### src/rtl/ofmap_stream_reader.sv
// Drains the ofmap SRAM after write-back and serialises each MAC_COL-lane word onto a
// valid/ready element stream (pixel -> tile -> lane order), prefetching one word ahead.
module ofmap_stream_reader #(
    parameter int MAC_COL           = 16,
    parameter int OFMAP_BITWIDTH    = 32,
    parameter int OFMAP_ADDR_BIT    = 10,
    parameter int OFMAP_CHANNEL_NUM = 64,
    parameter int OFMAP_WIDTH       = 14,
    parameter int OFMAP_HEIGHT      = 14
) (
    input  logic                                clk,
    input  logic                                rstn,
    input  logic                                start_in,
    output logic [OFMAP_ADDR_BIT-1:0]           ofmap_addr_out,
    output logic                                ofmap_read_en_out,
    input  logic [MAC_COL*OFMAP_BITWIDTH-1:0]   ofmap_data_in,
    output logic [OFMAP_BITWIDTH-1:0]           dout_data_out,
    output logic                                dout_valid_out,
    input  logic                                dout_ready_in,
    output logic                                dout_last_out,
    output logic                                busy_out,
    output logic                                done_out
);
    localparam int NUM_OUT_TILE = OFMAP_CHANNEL_NUM / MAC_COL;
    localparam int OFMAP_SIZE   = OFMAP_WIDTH * OFMAP_HEIGHT * NUM_OUT_TILE;
    localparam int CNT_W        = OFMAP_ADDR_BIT + 1;
    localparam int LANE_W       = $clog2(MAC_COL);
    localparam logic [CNT_W-1:0]  SIZE_C    = CNT_W'(OFMAP_SIZE);
    localparam logic [LANE_W-1:0] LAST_LANE = LANE_W'(MAC_COL - 1);

    typedef logic [MAC_COL-1:0][OFMAP_BITWIDTH-1:0] word_t;
    typedef enum logic [1:0] {IDLE, LOAD, STREAM, DONE} state_t;

    state_t                    state, state_next;
    word_t                     shift_reg, pf_reg, mem_word;
    logic                      pf_full, rd_pending;
    logic [LANE_W-1:0]         lane_cnt;
    logic [CNT_W-1:0]          issue_addr, load_cnt;
    logic [OFMAP_ADDR_BIT-1:0] last_addr;
    logic                      issue, lane_end, last_word;
    logic                      clear_cnt, shift_from_mem, shift_from_pf, pf_from_mem, lane_inc;

    assign mem_word  = ofmap_data_in;
    assign lane_end  = (lane_cnt == LAST_LANE);
    assign last_word = (load_cnt == SIZE_C);

    // Only one read may be outstanding, and only into an empty prefetch slot.
    assign issue = ((state == LOAD) || (state == STREAM)) && !pf_full && !rd_pending &&
                   (issue_addr < SIZE_C);

    assign ofmap_read_en_out = issue;
    assign ofmap_addr_out    = issue ? issue_addr[OFMAP_ADDR_BIT-1:0] : last_addr;
    assign dout_data_out     = dout_valid_out ? shift_reg[lane_cnt] : '0;
    assign dout_last_out     = dout_valid_out && lane_end && last_word;

    always_ff @(posedge clk) begin
        if (!rstn) begin
            state <= IDLE;
        end else begin
            state <= state_next;
        end
    end

    always_comb begin
        state_next     = state;
        clear_cnt      = 1'b0;
        shift_from_mem = 1'b0;
        shift_from_pf  = 1'b0;
        pf_from_mem    = 1'b0;
        lane_inc       = 1'b0;
        dout_valid_out = 1'b0;
        busy_out       = 1'b0;
        done_out       = 1'b0;
        case (state)
            IDLE: begin
                if (start_in) begin
                    clear_cnt  = 1'b1;
                    state_next = LOAD;
                end
            end
            LOAD: begin
                busy_out = 1'b1;
                if (pf_full) begin
                    shift_from_pf = 1'b1;
                    state_next    = STREAM;
                end else if (rd_pending) begin
                    shift_from_mem = 1'b1;
                    state_next     = STREAM;
                end
            end
            STREAM: begin
                busy_out       = 1'b1;
                dout_valid_out = 1'b1;
                pf_from_mem    = rd_pending;
                if (dout_ready_in) begin
                    if (!lane_end) begin
                        lane_inc = 1'b1;
                    end else if (last_word) begin
                        state_next = DONE;
                    end else if (pf_full) begin
                        shift_from_pf = 1'b1;
                    end else if (rd_pending) begin
                        // Word arriving exactly as the shift reg empties goes straight in.
                        shift_from_mem = 1'b1;
                        pf_from_mem    = 1'b0;
                    end else begin
                        state_next = LOAD;
                    end
                end
            end
            DONE: begin
                done_out   = 1'b1;
                state_next = IDLE;
            end
            default: state_next = IDLE;
        endcase
    end

    always_ff @(posedge clk) begin
        if (!rstn) begin
            shift_reg  <= '0;
            pf_reg     <= '0;
            pf_full    <= 1'b0;
            rd_pending <= 1'b0;
            lane_cnt   <= '0;
            issue_addr <= '0;
            load_cnt   <= '0;
            last_addr  <= '0;
        end else begin
            rd_pending <= issue;
            if (issue) begin
                issue_addr <= issue_addr + CNT_W'(1);
                last_addr  <= issue_addr[OFMAP_ADDR_BIT-1:0];
            end
            if (clear_cnt) begin
                issue_addr <= '0;
                load_cnt   <= '0;
                lane_cnt   <= '0;
                pf_full    <= 1'b0;
            end
            if (shift_from_mem) begin
                shift_reg <= mem_word;
                load_cnt  <= load_cnt + CNT_W'(1);
                lane_cnt  <= '0;
            end else if (shift_from_pf) begin
                shift_reg <= pf_reg;
                pf_full   <= 1'b0;
                load_cnt  <= load_cnt + CNT_W'(1);
                lane_cnt  <= '0;
            end else if (lane_inc) begin
                lane_cnt <= lane_cnt + LANE_W'(1);
            end
            if (pf_from_mem) begin
                pf_reg  <= mem_word;
                pf_full <= 1'b1;
            end
        end
    end

endmodule

### config.mk
export PLATFORM = asap7
export DESIGN_NAME = ofmap_stream_reader
export DESIGN_NICKNAME = d
export VERILOG_FILES = /design/src/rtl/ofmap_stream_reader.sv
export SDC_FILE = /design/constraint.sdc
export NUM_CORES = 2
export LEC_CHECK = 0
export ABC_AREA = 1
export BUFFER_PORTS_ARGS = -buffer_cell BUFx2_ASAP7_75t_R
export CAP_MARGIN = 25
export CORE_UTILIZATION = 45
export CORNER = TC
export DETAILED_ROUTE_END_ITERATION = 12
export PLACE_DENSITY_LB_ADDON = 0.12
export SLEW_MARGIN = 20
export SYNTH_ARGS = -nofsm -noshare
export SYNTH_HDL_FRONTEND = slang
export SYNTH_SLANG_ARGS = --single-unit
### constraint.sdc
# times in ps, capacitances in fF
create_clock -name clk -period 920 [get_ports clk]
set_clock_uncertainty 15 [all_clocks]
set_input_delay 46 -clock clk [delete_from_list [all_inputs] [get_ports clk]]
set_output_delay 46 -clock clk [all_outputs]
set_load 3 [all_outputs]
==> results by group <==
Place
  – Setup WS pre-CTS: 229 ps
  – Hpwl dp: 16300 um
  – RePlAce Congestion: 0.580
  – PortBufs: 562

Clocking
  – Latest clock arrival within the worst-skew pair: 105 ps
  – CTS tree: done
  – Worst-path clk slew: 20 ps
  – Root buffer cell: BUFx16f
  – Sink Count: 1064
  – # resized after CTS: 0
  – H-tree depth: 2
  – Clock Path Buffers: 3
  – Num CTS Buffers: 61

Logic synthesis
  – Net Count, Synth: 7185
  – Cell variety after synth: 31
  – Ys Warns: 1
  – Top-area cell type share of the netlist area: 0.352
  – Yosys reg bits: 1064
  – Top_reg_cell synth: DFFHQNx1
  – Post-synth top cells: AOI21x1, OAI21x1, DFFHQNx1, NOR2x1, AND2x2
  – Cell with the most instances after synthesis: AOI21x1
  – Synthesized cell area: 882 sq um
  – Average size of a mapped cell: 0.132 sq um
  – Synth async-reset ratio: 0
  – Area contributors post-synth: DFFHQNx1, AOI21x1, OAI21x1
  – Syn Inst Count: 6669
  – Area leader, netlist: DFFHQNx1
  – Share of the yosys chip area belonging to registers: 0.352

Global routing
  – GR Util All Layers: 0.136
  – Largest net degree at the start of global routing: 114
  – First-pass GRT wire length: 36500 um
  – Grt ovf: 0
  – Vias in the first global route: 60000

Die
  – Site Rows: 163
  – Core area: 0.00195 sq mm
  – Die height: 46.3 um
  – Die width: 46.3 um
  – IO Count: 563
  – Total Die Area: 0.00214 sq mm
  – Starting utilization of the core area: 0.453

Timing
  – Final setup margin: 152 ps
  – Tcrit/Tclk final: 0.835
  – Setup TNS: 0 ps
  – Slew Limit Fails: 0
  – Tmin final: 768 ps
  – Setup violations, final: 0
  – Fin. Hold Viols: 0
  – Fmax achieved: 1.30 GHz
  – Slew @ Worst Pin: 261 ps
  – Slew headroom: 0.183
  – RSZ-0062 raised after global routing: false

Hold path
  – Worst min-delay path category: in -> reg
  – HP Start: ofmap_data_in[267]

Worst setup path
  – Crit path to: dout_data_out[10]
  – Crit. End Element: output port
  – Startpoint Class: flip-flop
  – Critical path arrival: 707 ps
  – CP startpoint: lane_cnt[0]$_SDFFE_PP0P_
  – Start of the worst register-to-register path: lane_cnt[0]$_SDFFE_PP0P_
  – Largest fanout on the critical path: 42
  – Critical path data required time: 859 ps
  – Cell count of the worst reg-to-reg path: 15
  – R2r endpoint: shift_reg[134]$_SDFFE_PN0P_
  – Crit Path Category: reg -> out
  – R2R Setup Slk: 159 ps

Detailed routing
  – Final wirelength: 26000 um
  – Via/cell ratio: 7.34
  – Routed wl M3: 12800 um
  – M4 WL: 2140 um
  – M2 WL: 10400 um
  – First DRT Iteration DRCs: 1163
  – Drt first pass iters: 6
  – Vias: 72200
  – Drt wl/cell: 2.65 um
  – DRC viols: 0
  – Routed Antenna Nets: 0

Outcome
  – Status: complete, no violations

Pwr
  – VDD IR max: 2.25 mV
  – Lkg Pwr: 1140 nW
  – PwrDens: 4010 mW/mm^2
  – Total power: 4.55 mW

Finish
  – Multi-input gate area: 499 sq um
  – FF+latch area: 310 sq um
  – Layout area overhead: 28.7%
  – ANT cells: 0
  – Share of layout cells above drive strength 1: 0.438
  – Fillers: 9870
  – Final net count: 9891

Flow run
  – # Max-Cap Violations: 0
-- where the power goes --
part / leakage [nW] / internal [mW] / switching, mW
Combinational: 848 / 0.667 / 0.922
Sequential: 233 / 1.56 / 0.0734
Clock: 54.7 / 0.810 / 0.525
-- routing by layer --
layer	share of wire	GRT usage
M7	0.000038	0
M3	0.49	0.272
M4	0.082	0.0300
M5	0.028	0.0269
M6	0.000038	0
M2	0.40	0.332
-- placed cells by master (no fill, tap or decap), types with 92 or more instances in the layout --
master,synthesis,final
AOI21x1,1137,1137
OAI21x1,1097,1097
NAND3x1,525,525
AND2x2,562,562
BUFx2,470,3131
OA21x2,171,171
BUFx24,0,92
NAND2x1,98,97
DFFHQNx1,1064,1060
NOR2x1,576,576
AO21x1,177,177
INVx1,550,546
-- final cells by class --
class	count	share of cell area
timing repair buffer	3254	0.224
tap	408	0.0105
inverter	553	0.0215
clock inverter	13	0.00101
clock buffer	102	0.0296
sequential	1064	0.273
multi-input combinational	4441	0.440
-- metrics by stage --
stage               utilization  hold slack (ps)  cells  instance area, sq um
global route              0.583           -0.221   9835                  1130
finish                    0.583             8.14   9835                  1130
CTS                       0.534            -57.2   8686                  1040
global placement          0.462             37.7   7122                   899
floorplan                     -             36.4   6669                   882
detailed placement        0.462             38.5   7122                   899
-- worst min-delay path by stage --
stage	to	cells after the start
after detailed placement	issue_addr[3]$_SDFFE_PP0P_	1
after CTS	pf_reg[344]$_SDFFE_PN0P_	3
final	shift_reg[267]$_SDFFE_PN0P_	6
after global routing	pf_reg[400]$_SDFFE_PN0P_	6
after floorplan	issue_addr[3]$_SDFFE_PP0P_	1
after global placement	issue_addr[3]$_SDFFE_PP0P_	1
-- cell families (layout without fill, tap and decap cells) --
| group | after synthesis | in the layout | share of synthesized area |
|---|---|---|---|
| AO/OA/AOI/OAI | 2652 | 2652 | 0.344 |
| XOR/XNOR | 6 | 6 | 0.00109 |
| buffers and inverters | 1164 | 3922 | 0.0821 |
| flip-flops | 1064 | 1064 | 0.352 |
| AND/OR/NAND/NOR | 1783 | 1783 | 0.221 |
-- critical path, stage by stage, from the launching register on --
cell and delay, ps:
DFFHQNx3 113, NOR2x2 100, BUFx6f 53, BUFx24 32
BUFx24 56, NAND2x1 47, AOI21x1 29, OAI21x1 33
AOI21x1 13, BUFx2 36
-- timing repair --
item | in CTS | in global routing
hold buffers | 1449 | 1115
endpoints found under the hold margin | 1032 | 576
setup buffers | 0 | 0
Power figures use the tool's default switching activity.
